$ cat config.mk
export PLATFORM = asap7
export DESIGN_NAME = chao_echo_ranger_flat
export DESIGN_NICKNAME = d
export VERILOG_FILES = /design/src/rtl/chao_pkg.sv /design/src/rtl/chao_echo_ranger_if.sv /design/src/rtl/chao_us_tick.sv /design/src/rtl/chao_echo_ranger.sv /design/src/flat_wrapper.sv
export SDC_FILE = /design/constraint.sdc
export NUM_CORES = 1
export LEC_CHECK = 0
export BUFFER_PORTS_ARGS = -buffer_cell BUFx2_ASAP7_75t_R
export CORE_MARGIN = 0.75
export CORE_UTILIZATION = 62
export CORNER = TC
export DETAILED_ROUTE_END_ITERATION = 8
export PLACE_DENSITY = 0.86
export SETUP_SLACK_MARGIN = 50.0
export SLEW_MARGIN = 15
export SYNTH_ARGS = -nofsm -noshare
export SYNTH_HDL_FRONTEND = slang
export SYNTH_SLANG_ARGS = --single-unit
$ cat constraint.sdc
# times in ps, capacitances in fF
create_clock -name Clock -period 440 [get_ports Clock]
set_input_delay 44 -clock Clock [delete_from_list [all_inputs] [get_ports Clock]]
set_output_delay 44 -clock Clock [all_outputs]
set_load 2 [all_outputs]
$ cat src/rtl/chao_pkg.sv
// Shared types and defaults for the ultrasonic ranging front-end.
package chao_pkg;

  typedef enum logic [1:0] {
    IDLE      = 2'd0,
    TRIG      = 2'd1,
    WAIT_RISE = 2'd2,
    MEASURE   = 2'd3
  } state_t;

  localparam int DIST_W        = 10;
  localparam int MAX_CM_DEF    = 1023;
  localparam int US_PER_CM_DEF = 58;

  // Bits needed to hold any value 0..maxval.
  function automatic int cnt_w(input int maxval);
    return (maxval < 2) ? 1 : $clog2(maxval + 1);
  endfunction

endpackage

$ cat src/rtl/chao_echo_ranger_if.sv
// Sensor pins and result bus of the echo ranger; master is the ranger side.
interface chao_echo_ranger_if;
  import chao_pkg::*;

  logic              echo;
  logic              trig;
  logic [DIST_W-1:0] dist_cm;
  logic              dist_valid;
  logic              timeout;
  logic              busy;

  modport master (
    input  echo,
    output trig, dist_cm, dist_valid, timeout, busy
  );

  modport slave (
    output echo,
    input  trig, dist_cm, dist_valid, timeout, busy
  );

endinterface

$ cat src/rtl/chao_us_tick.sv
// Prescaler: one-cycle tick every DIV clocks, phase counted from reset release.
module chao_us_tick #(
  parameter int DIV = 100
) (
  input  logic Clock,
  input  logic Reset_n,
  output logic tick
);

  localparam int CW = (DIV < 2) ? 1 : $clog2(DIV);

  logic [CW-1:0] cnt;

  always_ff @(posedge Clock or negedge Reset_n) begin
    if (!Reset_n) begin
      cnt <= '0;
    end else if (cnt == CW'(DIV - 1)) begin
      cnt <= '0;
    end else begin
      cnt <= cnt + CW'(1);
    end
  end

  assign tick = (cnt == CW'(DIV - 1));

endmodule

$ cat src/rtl/chao_echo_ranger.sv
// Periodic trigger generator and echo-width timer producing whole-centimetre results.
// Define CHAO_ECHO_DEGLITCH_EN to insert a 4-sample stability filter on the echo input.
module chao_echo_ranger
  import chao_pkg::*;
#(
  parameter int CLK_HZ     = 100_000_000,
  parameter int TRIG_US    = 10,
  parameter int PERIOD_US  = 60000,
  parameter int TIMEOUT_US = 30000,
  parameter int US_PER_CM  = US_PER_CM_DEF,
  parameter int MAX_CM     = MAX_CM_DEF
) (
  input  logic               Clock,
  input  logic               Reset_n,
  chao_echo_ranger_if.master bus
);

  localparam int DIV = CLK_HZ / 1_000_000;
  localparam int PW  = cnt_w(PERIOD_US);
  localparam int TW  = cnt_w(TIMEOUT_US);
  localparam int GW  = cnt_w(TRIG_US);
  localparam int SW  = cnt_w(US_PER_CM);

  function automatic logic [DIST_W-1:0] sat_inc(input logic [DIST_W-1:0] v);
    return (v >= DIST_W'(MAX_CM)) ? DIST_W'(MAX_CM) : v + DIST_W'(1);
  endfunction

  logic              tick;
  logic              echo_p0, echo_p1;
  logic              lvl, lvl_p2;
  logic              rise, fall;

  state_t            state, state_n;
  logic              first_trig;
  logic [PW-1:0]     period_cnt;
  logic [GW-1:0]     trig_cnt;
  logic [TW-1:0]     wait_cnt;
  logic [SW-1:0]     sub_cnt, sub_n;
  logic [DIST_W-1:0] cm_cnt, cm_n;
  logic [DIST_W-1:0] dist_q;
  logic              timeout_q, valid_q;
  logic              good_evt, to_evt;
  logic              period_hit, wait_last;

  chao_us_tick #(.DIV(DIV)) u_tick (
    .Clock   (Clock),
    .Reset_n (Reset_n),
    .tick    (tick)
  );

  // Stage p0/p1: two-flop synchroniser for the asynchronous echo pin
  always_ff @(posedge Clock or negedge Reset_n) begin
    if (!Reset_n) begin
      echo_p0 <= 1'b0;
      echo_p1 <= 1'b0;
    end else begin
      echo_p0 <= bus.echo;
      echo_p1 <= echo_p0;
    end
  end

`ifdef CHAO_ECHO_DEGLITCH_EN
  logic [2:0] hist;
  logic       filt;

  // Level moves only once the current sample and the three before it agree
  always_ff @(posedge Clock or negedge Reset_n) begin
    if (!Reset_n) begin
      hist <= '0;
      filt <= 1'b0;
    end else begin
      hist <= {hist[1:0], echo_p1};
      if ((hist == {3{echo_p1}}) && (filt != echo_p1)) begin
        filt <= echo_p1;
      end
    end
  end

  assign lvl = filt;
`else
  assign lvl = echo_p1;
`endif

  // Stage p2: previous level for edge detection
  always_ff @(posedge Clock or negedge Reset_n) begin
    if (!Reset_n) begin
      lvl_p2 <= 1'b0;
    end else begin
      lvl_p2 <= lvl;
    end
  end

  assign rise = lvl & ~lvl_p2;
  assign fall = ~lvl & lvl_p2;

  assign period_hit = (period_cnt >= PW'(PERIOD_US - 1));
  assign wait_last  = (wait_cnt == TW'(TIMEOUT_US - 1));

  // Distance counters including this cycle's tick, so a fall on a tick sees it counted
  always_comb begin
    sub_n = sub_cnt;
    cm_n  = cm_cnt;
    if (tick) begin
      if (sub_cnt == SW'(US_PER_CM - 1)) begin
        sub_n = '0;
        cm_n  = sat_inc(cm_cnt);
      end else begin
        sub_n = sub_cnt + SW'(1);
      end
    end
  end

  always_comb begin
    state_n  = state;
    good_evt = 1'b0;
    to_evt   = 1'b0;
    case (state)
      IDLE: begin
        if (tick && (first_trig || period_hit)) begin
          state_n = TRIG;
        end
      end
      TRIG: begin
        if (tick && (trig_cnt == GW'(TRIG_US - 1))) begin
          state_n = WAIT_RISE;
        end
      end
      WAIT_RISE: begin
        if (tick && wait_last) begin
          to_evt  = 1'b1;
          state_n = IDLE;
        end else if (rise) begin
          state_n = MEASURE;
        end
      end
      MEASURE: begin
        if (fall) begin
          good_evt = 1'b1;
          state_n  = IDLE;
        end else if (tick && wait_last) begin
          to_evt  = 1'b1;
          state_n = IDLE;
        end
      end
      default: state_n = IDLE;
    endcase
  end

  always_ff @(posedge Clock or negedge Reset_n) begin
    if (!Reset_n) begin
      state <= IDLE;
    end else begin
      state <= state_n;
    end
  end

  always_ff @(posedge Clock or negedge Reset_n) begin
    if (!Reset_n) begin
      first_trig <= 1'b1;
      period_cnt <= '0;
      trig_cnt   <= '0;
    end else if ((state == IDLE) && (state_n == TRIG)) begin
      first_trig <= 1'b0;
      period_cnt <= '0;
      trig_cnt   <= '0;
    end else if (tick) begin
      // Saturating period timer keeps a late trigger pending rather than lost
      if (period_cnt < PW'(PERIOD_US)) begin
        period_cnt <= period_cnt + PW'(1);
      end
      if (state == TRIG) begin
        trig_cnt <= trig_cnt + GW'(1);
      end
    end
  end

  always_ff @(posedge Clock or negedge Reset_n) begin
    if (!Reset_n) begin
      wait_cnt <= '0;
      sub_cnt  <= '0;
      cm_cnt   <= '0;
    end else if ((state == TRIG) && (state_n == WAIT_RISE)) begin
      wait_cnt <= '0;
    end else if ((state == WAIT_RISE) && (state_n == MEASURE)) begin
      wait_cnt <= '0;
      sub_cnt  <= '0;
      cm_cnt   <= '0;
    end else begin
      if (tick && ((state == WAIT_RISE) || (state == MEASURE))) begin
        wait_cnt <= wait_cnt + TW'(1);
      end
      if (state == MEASURE) begin
        sub_cnt <= sub_n;
        cm_cnt  <= cm_n;
      end
    end
  end

  always_ff @(posedge Clock or negedge Reset_n) begin
    if (!Reset_n) begin
      dist_q    <= '0;
      timeout_q <= 1'b0;
      valid_q   <= 1'b0;
    end else begin
      valid_q <= good_evt | to_evt;
      if (good_evt) begin
        dist_q    <= cm_n;
        timeout_q <= 1'b0;
      end else if (to_evt) begin
        dist_q    <= DIST_W'(MAX_CM);
        timeout_q <= 1'b1;
      end
    end
  end

  assign bus.trig       = (state == TRIG);
  assign bus.busy       = (state != IDLE);
  assign bus.dist_cm    = dist_q;
  assign bus.dist_valid = valid_q;
  assign bus.timeout    = timeout_q;

endmodule
$ cat src/flat_wrapper.sv
// flat-port wrapper written by rule: the top's interface ports become plain ports
module chao_echo_ranger_flat import chao_pkg::*;
#(
  parameter int CLK_HZ     = 100_000_000,
  parameter int TRIG_US    = 10,
  parameter int PERIOD_US  = 60000,
  parameter int TIMEOUT_US = 30000,
  parameter int US_PER_CM  = US_PER_CM_DEF,
  parameter int MAX_CM     = MAX_CM_DEF
)
  (Clock, Reset_n, bus_echo, bus_trig, bus_dist_cm, bus_dist_valid, bus_timeout, bus_busy);
  chao_echo_ranger_if bus_i ();
  input  logic Clock;
  input  logic Reset_n;
  input wire logic [$bits(bus_i.echo)-1:0] bus_echo;
  output wire logic [$bits(bus_i.trig)-1:0] bus_trig;
  output wire logic [$bits(bus_i.dist_cm)-1:0] bus_dist_cm;
  output wire logic [$bits(bus_i.dist_valid)-1:0] bus_dist_valid;
  output wire logic [$bits(bus_i.timeout)-1:0] bus_timeout;
  output wire logic [$bits(bus_i.busy)-1:0] bus_busy;
  assign bus_i.echo = bus_echo;
  assign bus_trig = bus_i.trig;
  assign bus_dist_cm = bus_i.dist_cm;
  assign bus_dist_valid = bus_i.dist_valid;
  assign bus_timeout = bus_i.timeout;
  assign bus_busy = bus_i.busy;
  chao_echo_ranger #(.CLK_HZ(CLK_HZ), .TRIG_US(TRIG_US), .PERIOD_US(PERIOD_US), .TIMEOUT_US(TIMEOUT_US), .US_PER_CM(US_PER_CM), .MAX_CM(MAX_CM)) u_core (.Clock(Clock), .Reset_n(Reset_n), .bus(bus_i));
endmodule
==> results of run 1 <==
## layout make-up
class | instances | area [um2]
inverter | 57 | 2.52
timing repair buffer | 27 | 2.16
sequential | 76 | 28.8
clock buffer | 11 | 0.933
fill | 480 | 27.4
multi-input combinational | 286 | 29.4
clock inverter | 5 | 0.423
tie | 76 | 3.32
tap | 72 | 2.10
## worst max-delay path, stage by stage (launching register included)
cell and delay (ps):
DFFASRHQNx1 77, OR2x2 32, OR5x2 78, AO21x1 64
OR4x1 58, XOR2x2 38, AND2x2 19
## timing repair
item	CTS	global route
hold buffers	2	0
endpoints found under the setup margin	11	15
setup buffers	2	5
resized for setup	2	0
endpoints found under the hold margin	1	0
pin swaps	0	1
## sequential cells by signal, indices dropped and copies added (netlist names), 2 cells and up
name,flops
u_core.u_tick.cnt,7
u_core.period_cnt,16
u_core.wait_cnt,15
u_core.cm_cnt,10
u_core.bus.dist_cm,10
u_core.sub_cnt,6
u_core.trig_cnt,4
u_core.state,2
## power groups by stage
stage	logic (W)	clock network, W	registers [W]
2_1_floorplan	0.00000480	0	0.000118
3_3_place_gp	0.00000937	0	0.000118
3_5_place_dp	0.00000942	0	0.000118
4_1_cts	0.00000971	0.000113	0.000114
5_1_grt	0.0000109	0.000119	0.000114
6_report	0.00000986	0.000111	0.000114
## Yosys cell counts (2+ instances only)
cell type / n
DFFASRHQNx1: 76
OR4x1: 21
OAI21x1: 31
BUFx2: 18
AOI21x1: 6
OR2x2: 19
AO32x1: 4
OA22x2: 2
AND5x1: 2
AO21x1: 18
OA211x2: 2
OR3x1: 29
AOI22x1: 5
XOR2x2: 6
INVx1: 56
BUFx6f: 3
NOR3x1: 2
AND3x1: 25
OA21x2: 21
OAI22x1: 2
NAND2x1: 22
OR5x1: 11
NOR2x1: 19
AND2x2: 20
AND4x1: 7
XNOR2x2: 7
## placed cells by master (no fill, tap or decap), types with 7 or more instances in the layout
cell type	synthesis	routed
AND2x2	20	20
AND3x1	25	25
AND4x1	7	7
AO21x1	18	18
BUFx2	18	28
BUFx3	0	8
DFFASRHQNx1	76	76
INVx1	56	56
NAND2x1	22	22
NOR2x1	19	19
OA21x2	21	21
OAI21x1	31	31
OR2x2	19	19
OR3x1	29	29
OR4x1	21	21
OR5x1	11	9
TIEHIx1	1	76
XNOR2x2	7	7
## final timing paths
path                                                          end  cells after the start  slack, ps                            from
worst max register to register   u_core.period_cnt[3]$_DFFE_PN0P_                      6         58  u_core.u_tick.cnt[1]$_DFF_PN0_
max in group asynchronous       u_core.bus.dist_cm[2]$_DFFE_PN0P_                      2        323                         Reset_n
min in group Clock                       u_core.echo_p0$_DFF_PN0_                      3          8                        bus_echo
worst min register to register           u_core.echo_p1$_DFF_PN0_                      1         48        u_core.echo_p0$_DFF_PN0_
worst max-delay path             u_core.period_cnt[3]$_DFFE_PN0P_                      6         58  u_core.u_tick.cnt[1]$_DFF_PN0_
worst min-delay path            u_core.period_cnt[10]$_DFFE_PN0P_                      1          6                         Reset_n
## logic make-up after synthesis
kind of cell,after synthesis,synth area share (%)
flip-flops,76,46.1
AO/OA/AOI/OAI,95,17.1
AND/OR/NAND/NOR,178,26.5
other,1,0.0700
buffers and inverters,78,6.83
XOR/XNOR,13,3.34
## metrics by stage
stage,hold WS [ps],utilization [%],instance area [um2],worst slack [ps]
2_1_floorplan,17.3,-,65.8,78.5
3_3_place_gp,48.5,69.5,67.5,38.6
3_5_place_dp,49.1,69.5,67.5,33.5
4_1_cts,3.97,71.3,69.2,54.1
5_1_grt,1.87,71.8,69.7,49.0
6_report,6.01,71.8,69.7,58.4
## routing by layer
layer / track usage (%) / vias up
M7: 0 / -
M6: 0 / 0
M5: 2.82 / 0
M4: 1.73 / 22
M3: 20.1 / 264
M2: 23.4 / 2368
M1: - / 1626
==> flow_summary.toml, run 1 <==
[final_layout]
drive_above_1_share_pct = 23.2
area_growth_pct = 11.5
antenna_cells = 0
fin_cells = 610
final_nets = 536

[critical_path]
crit_arrival_ps = 435
cp-start-kind = "flip-flop"
crit_type = "flip-flop to flip-flop"
cp.required_ps = 494
critPathMaxFanout = 14
endpoint_kind = "flip-flop"

[detailed_routing]
dr.pass1.iters = 4
ant_nets = 0
m2_length_um = 377
maxUsedRoutingLayer = "M5"
vias_per_cell = 7.02
drt-initial-drc-count = 110
wl_per_cell_um = 1.70
m3_length_um = 542
route.detailed.drc = 0
routed_wl_um = 1040
vias = 4280
dr_wl_m4_um = 97

[floorplan]
fp.coreArea_um2 = 97.1
io_pins = 17
rows = 36
dieHeight_um = 11.5
start_util_pct = 64.4
die_w_um = 11.5
die_area_um2 = 133

[cts]
clk_pin_slew_worst_paths_ps = 39
cts_sinks = 76
cts-root-to-sink-buffers = 2
insertion_delay_ps = 67
cts_tree = "done"
htreeDepth = 3
root_buffer = "BUFx2"
cts_buffers = 9

[sta]
rsz0062_at_grt = "false"
setup_viol = 0
finalHoldViolCount = 0
min_period_over_period_pct = 86.7
clock_skew_ps = 7.40
clock.fmax_mhz = 2620
fin_tns_setup_ps = 0
tightest_slew_ps = 178
min_period_ps = 382
slew-limit-headroom_pct = 44.3
slew_violations = 0

[logic_synthesis]
syn-cell-area_um2 = 62.5
synthFlopType = "DFFASRHQNx1"
postSynthCellCount = 441
async_reset_ff_share_pct = 100
synthTopCellsByArea = "DFFASRHQNx1, OAI21x1, OR3x1"
ys_ff_latch = 76
synth_cell_types = 33
yosys_warnings = 1
yosys.area.top_type = "DFFASRHQNx1"
yosysSeqAreaShare_pct = 46.1
netlist.area_leader.share_pct = 46.1
syn_area_per_cell_um2 = 0.142

[power]
irDropWorstVdd_v = 0.00125
leakage_nw = 52.4
p_per_area_nw_per_um2 = 3370
switching_share_pct = 35.3
p_sw_w = 0.0000828
p_int_w = 0.000152
p_clk_share_pct = 47.4
power_frac_seq_pct = 48.4
combPwrFrac_pct = 4.2
power_w = 0.000235

[grt]
gr-usage-all-layers_pct = 9.82
grt-ovfl-total = 0
grt_pass1_vias = 3974
grt_pass1_wl_um = 1770
grt_max_degree = 40

[outcome]
outcome = "finished, final reports clean"

[worst_hold_path]
hold_path_class = "input pin to asynchronous set/reset pin"

[placement]
placedCellCount = 585
dp_hpwl_um = 733
port_buffers = 16
finalWeightedCongestion = 0.554

[job]
maxCapViolCount = 0
(Power assumes the default switching activity.)
==> inputs of run 2 (changes only) <==
--- a/config.mk
+++ b/config.mk
@@ -7,10 +7,12 @@
 export LEC_CHECK = 0
 export BUFFER_PORTS_ARGS = -buffer_cell BUFx2_ASAP7_75t_R
 export CORE_MARGIN = 0.75
-export CORE_UTILIZATION = 62
+export CORE_UTILIZATION = 64
 export CORNER = TC
+export CTS_BUF_LIST = BUFx8_ASAP7_75t_R
 export DETAILED_ROUTE_END_ITERATION = 8
-export PLACE_DENSITY = 0.86
+export HOLD_SLACK_MARGIN = 15.0
+export PLACE_DENSITY = 0.88
 export SETUP_SLACK_MARGIN = 50.0
 export SLEW_MARGIN = 15
 export SYNTH_ARGS = -nofsm -noshare
==> flow_summary.toml, run 2 (synthesis results as in run 1) <==
[outcome]
outcome = "finished, final reports clean"

[critical_path]
cp-start-kind = "flip-flop"
cpMostUsedCell = "OR5x2"
crit_arrival_ps = 435
cp.required_ps = 488
crit_chain = "OR2x2, OR5x2, OR5x2, BUFx3, OR5x1, AO21x1, OA21x2"
endpoint_kind = "flip-flop"
cp.depth = 7
reg2reg_depth = 7
cp_top_family = "simple AND/OR/NAND/NOR gates"
critPathMaxFanout = 13
slowest_stage = "OR5x2"
slowest_delay_ps = 78
crit_buf_inv = 1
crit_type = "flip-flop to flip-flop"

[floorplan]
io_pins = 17
fp.coreArea_um2 = 95.5
die_w_um = 11.4
dieHeight_um = 11.4
die_area_um2 = 130
start_util_pct = 65.4
rows = 36

[final_layout]
drive_above_1_share_pct = 22.2
largestRegisters = "u_core.period_cnt x16, u_core.wait_cnt x15"
final_nets = 531
fillers = 478
post-route-util_pct = 73.3
largest-register = "u_core.period_cnt"
antenna_cells = 0
layout_common_cells = "DFFASRHQNx1, TIEHIx1, INVx1"
largest_register_ff_count = 16
area_growth_pct = 12.0

[grt]
grt-ovfl-total = 0
grt_pass1_vias = 3997
grt_max_degree = 77
grt_pass1_wl_um = 1750
gr-usage-all-layers_pct = 10.4

[sta]
setup_viol = 0
tightest_slew_ps = 178
slew_violations = 0
clock_skew_ps = 3.46
fin_tns_setup_ps = 0
finalWorstSetupSlack_ps = 52.5
slew-limit-headroom_pct = 44.5
finalHoldViolCount = 0
clock.fmax_mhz = 2580
min_period_ps = 388
min_period_over_period_pct = 88.1
whs_ps = 12.5
rsz0062_at_grt = "true"

[detailed_routing]
route.detailed.drc = 0
ant_nets = 0
dr.pass1.iters = 4
drt-initial-drc-count = 122
wl_per_cell_um = 1.71
routed_wl_um = 1030
vias_per_cell = 7.14
vias = 4308

[cts]
cts_tree = "done"
cts_sinks = 76
insertion_delay_ps = 53
cts-root-to-sink-buffers = 2
cts_buffers = 9
htreeDepth = 3
clk_pin_slew_worst_paths_ps = 16
root_buffer = "BUFx8"

[power]
combPwrFrac_pct = 3.5
power_frac_seq_pct = 41.3
switching_share_pct = 27.5
p_sw_w = 0.0000769
p_clk_share_pct = 55.2
irDropWorstVdd_v = 0.00184
p_per_area_nw_per_um2 = 3990
p_int_w = 0.000202
leakage_nw = 52.7

[placement]
port_buffers = 16
finalWeightedCongestion = 0.560
dp_hpwl_um = 720
pre_cts_ws_ps = 32.7

[worst_hold_path]
hold_path_class = "input pin to asynchronous set/reset pin"

[job]
maxCapViolCount = 0
==> run 2: changes by cell type in the layout (fill, tap and decap cells not counted), sizes merged <==
cell  previous run  this run
BUF             38        33
INV             62        60
==> run 2: routing by layer <==
| layer | share of wire, % | routed length [um] | track usage (%) | up-vias |
|---|---|---|---|---|
| M2 | 35 | 365 | 23.8 | 2434 |
| M6 | 0 | 0 | 0 | 0 |
| M7 | 0 | 0 | 0 | - |
| M5 | 1.7 | 18 | 2.45 | 0 |
| M4 | 8.2 | 84 | 1.76 | 22 |
| M1 | - | - | - | 1614 |
| M3 | 54 | 560 | 22.6 | 238 |
==> run 2: power by group through the flow <==
stage / Sequential (W) / Combinational [W] / Clock [W]
finish: 0.000115 / 0.00000982 / 0.000154
global route: 0.000115 / 0.0000108 / 0.000162
CTS: 0.000115 / 0.00000965 / 0.000155
detailed placement: 0.000118 / 0.00000937 / 0
global placement: 0.000118 / 0.00000930 / 0
floorplan: 0.000118 / 0.00000480 / 0
==> run 2: worst paths after layout <==
kind | slack (ps) | end | start
min in group Clock | 26 | u_core.echo_p0$_DFF_PN0_ | bus_echo
min | 13 | u_core.period_cnt[9]$_DFFE_PN0P_ | Reset_n
min reg2reg | 47 | u_core.echo_p1$_DFF_PN0_ | u_core.echo_p0$_DFF_PN0_
max | 52 | u_core.bus.dist_cm[8]$_DFFE_PN0P_ | u_core.u_tick.cnt[0]$_DFF_PN0_
max in group asynchronous | 365 | u_core.first_trig$_DFFE_PN1P_ | Reset_n
max reg2reg | 52 | u_core.bus.dist_cm[8]$_DFFE_PN0P_ | u_core.u_tick.cnt[0]$_DFF_PN0_
==> run 2: worst register-to-register path, delay by kind of cell, from the launching register on <==
family,cells,stage delay [ps]
flops,1,77
buf+inv,1,28
simple gates,4,240
compound gates,2,39
==> run 2: final cells by class <==
type                    count  area, um2  area share (%)
multi-input cells         286       29.4            42.0
well taps                  72       2.10            3.00
tie cells                  76       3.32            4.75
inverters                  57       2.52            3.60
clock inverters             3      0.175           0.250
flip-flops and latches     76       28.8            41.2
repair buffers             22       1.72            2.46
clock buffers              11       1.92            2.75
==> run 2: what timing repair did <==
item,in CTS,in global routing
pin swaps,0,1
endpoints found under the setup margin,6,9
hold buffers,2,0
gates resized for setup,2,1
hold endpoints to repair,1,0
setup buffers,0,3
==> run 2: per-stage QoR <==
stage	area [um2]	power, W	instances
CTS	69.7	0.000280	600
finish	70.0	0.000279	603
global placement	67.4	0.000127	584
global route	70.0	0.000288	603
detailed placement	67.4	0.000127	584
floorplan	65.8	0.000123	516
==> inputs of run 3 (changes only) <==
--- a/config.mk
+++ b/config.mk
@@ -5,6 +5,7 @@
 export SDC_FILE = /design/constraint.sdc
 export NUM_CORES = 1
 export LEC_CHECK = 0
+export ABC_AREA = 1
 export BUFFER_PORTS_ARGS = -buffer_cell BUFx2_ASAP7_75t_R
 export CORE_MARGIN = 0.75
 export CORE_UTILIZATION = 64
==> flow_summary.toml, run 3 <==
[cts]
cts-root-to-sink-buffers = 2
cts_setup_buffers = 0
cts_resized = 0
root_buffer = "BUFx8"
htreeDepth = 3
insertion_delay_ps = 53
cts_buffers = 9
cts_tree = "done"
clk_pin_slew_worst_paths_ps = 14
cts_sinks = 76

[detailed_routing]
vias = 4656
wl_per_cell_um = 1.61
dr.pass1.iters = 4
ant_nets = 0
maxUsedRoutingLayer = "M5"
drt-initial-drc-count = 87
m2_length_um = 427
dr_wl_m4_um = 90
route.detailed.drc = 0
m3_length_um = 616
vias_per_cell = 6.48
routed_wl_um = 1160

[final_layout]
area_growth_pct = 11.4
largest-register = "u_core.period_cnt"
final_nets = 639
fin_cells = 719
drive_above_1_share_pct = 18.3
fin_area_um2 = 80.9
largestRegisters = "u_core.period_cnt x16, u_core.wait_cnt x15"
final_common_cell = "INVx1"
layout_common_cells = "INVx1, DFFASRHQNx1, TIEHIx1"
antenna_cells = 0
largest_register_ff_count = 16
fillers = 554

[sta]
slew_violations = 0
min_period_ps = 362
finalWorstSetupSlack_ps = 78.2
tightest_slew_ps = 198
clock_skew_ps = 2.86
slew-limit-headroom_pct = 38.1
fin_tns_setup_ps = 0
rsz0062_at_grt = "false"
setup_viol = 0
finalHoldViolCount = 0
clock.fmax_mhz = 2760
min_period_over_period_pct = 82.2

[power]
leakage_nw = 61.4
p_sw_w = 0.0000805
power_frac_seq_pct = 42.8
power_w = 0.000269
combPwrFrac_pct = 3.8
p_int_w = 0.000189
p_clk_share_pct = 53.3
switching_share_pct = 29.9
p_per_area_nw_per_um2 = 3330
irDropWorstVdd_v = 0.00275

[floorplan]
die_area_um2 = 148
fp.coreArea_um2 = 112
rows = 39
dieHeight_um = 12.2
start_util_pct = 64.9
die_w_um = 12.2
io_pins = 17

[critical_path]
cp_top_family = "compound AO/OA/AOI/OAI gates"
crit_type = "flip-flop to flip-flop"
endpoint_kind = "flip-flop"
slowest_stage = "OAI21x1"
cp-start-kind = "flip-flop"
slowest_delay_ps = 95
cp.required_ps = 473
crit_arrival_ps = 395
critPathMaxFanout = 17
crit_buf_inv = 1
regToRegSetupSlack_ps = 78
cpMostUsedCell = "OAI21x1"
crit_chain = "NOR2x2, NAND3x2, INVx5, NAND2x2, OAI21x1, OAI21x1, OAI21x1, AOI21x1"

[logic_synthesis]
ys_ff_latch = 76
synth_cell_types = 35
syn-cell-area_um2 = 72.7
synthTopCellsByArea = "DFFASRHQNx1, NAND2x1, NOR2x1"
syn_area_per_cell_um2 = 0.135
synthFlopType = "DFFASRHQNx1"
postSynthCellCount = 538
synthTopCellsByCount = "INVx1, DFFASRHQNx1, NAND2x1, NOR2x1, OAI21x1"
post-synth-top-count-cell = "INVx1"
yosys.area.top_type = "DFFASRHQNx1"
yosysSeqAreaShare_pct = 39.6
async_reset_ff_share_pct = 100
yosys_warnings = 1
netlist.area_leader.share_pct = 39.6

[placement]
placed_cell_area_um2 = 78.9
placedCellCount = 701
port_buffers = 16
finalWeightedCongestion = 0.550
dp_hpwl_um = 877
pre_cts_ws_ps = 77.8

[grt]
grt-ovfl-total = 0
grt_pass1_wl_um = 2020
grt_max_degree = 42
gr-usage-all-layers_pct = 10.3
grt_pass1_vias = 4480

[job]
maxCapViolCount = 0

[outcome]
outcome = "finished, final reports clean"

[worst_hold_path]
hold_path_class = "input pin to asynchronous set/reset pin"
run 3: cell types whose count changed after synthesis, moves of 13 or more:
cell | before | now
INVx1 | 56 | 85
OR4x1 | 21 | 3
OR2x2 | 19 | 3
OR3x1 | 29 | 5
AOI21x1 | 6 | 36
BUFx2 | 18 | 5
NOR2x1 | 19 | 62
NAND3x1 | 1 | 17
NAND2x1 | 22 | 74
run 3: power by group through the flow:
stage                     clock network, W  registers, W    logic, W
after CTS                         0.000145      0.000115   0.0000102
after global placement                   0      0.000118  0.00000981
after global routing              0.000152      0.000115   0.0000113
after floorplan                          0      0.000118  0.00000513
after detailed placement                 0      0.000118  0.00000987
final                             0.000144      0.000115   0.0000103
run 3: area by class of cell:
class	count	area, um2	share of cell area [%]
clock buffers	9	1.57	1.95
clock inverters	7	0.350	0.432
inverters	92	4.18	5.17
multi-input cells	357	38.5	47.6
flip-flops and latches	76	28.8	35.6
well taps	78	2.27	2.81
tie cells	76	3.32	4.11
repair buffers	24	1.90	2.34
run 3: worst register-to-register path: cells and delay by family (launching register included):
kind	cells	stage delay (ps)
buf+inv	1	16
compound gates	4	170
simple gates	3	79
flops	1	78
run 3: worst paths after layout:
| check | start | end | cells past startpoint |
|---|---|---|---|
| setup / recovery | u_core.period_cnt[0]$_DFFE_PN0P_ | u_core.period_cnt[5]$_DFFE_PN0P_ | 8 |
| hold / removal | Reset_n | u_core.period_cnt[10]$_DFFE_PN0P_ | 1 |
| hold reg to reg | u_core.echo_p0$_DFF_PN0_ | u_core.echo_p1$_DFF_PN0_ | 1 |
| max in group asynchronous | Reset_n | u_core.wait_cnt[3]$_DFFE_PN0P_ | 2 |
| setup reg to reg | u_core.period_cnt[0]$_DFFE_PN0P_ | u_core.period_cnt[5]$_DFFE_PN0P_ | 8 |
| min in group Clock | bus_echo | u_core.echo_p0$_DFF_PN0_ | 3 |
run 3: metal layers:
metal / vias to the layer above / global-route usage (%)
M5: 0 / 3.18
M1: 1812 / -
M6: 0 / 0
M3: 218 / 21.7
M2: 2601 / 23.8
M4: 25 / 1.83
M7: - / 0
run 3: what timing repair did:
action | 4_1_cts | 5_1_grt
hold endpoints to repair | 1 | 0
hold buffers | 2 | 0
endpoints found under the setup margin | 0 | 0
run 3: through the flow:
stage          utilization (%)  hold slack (ps)
2_1_floorplan                -             17.3
3_3_place_gp              70.4             46.8
3_5_place_dp              70.4             47.0
4_1_cts                   72.3             22.8
5_1_grt                   72.3             21.4
6_report                  72.3             21.7
run 3: cells by family after synthesis:
kind of cell / synth area share [%]
AOI/OAI and AO/OA: 17.4
xor gates and xnor gates: 3.31
buffers and inverters: 7.30
DFF: 39.6
other: 0.0602
and+or+nand+nor: 32.3
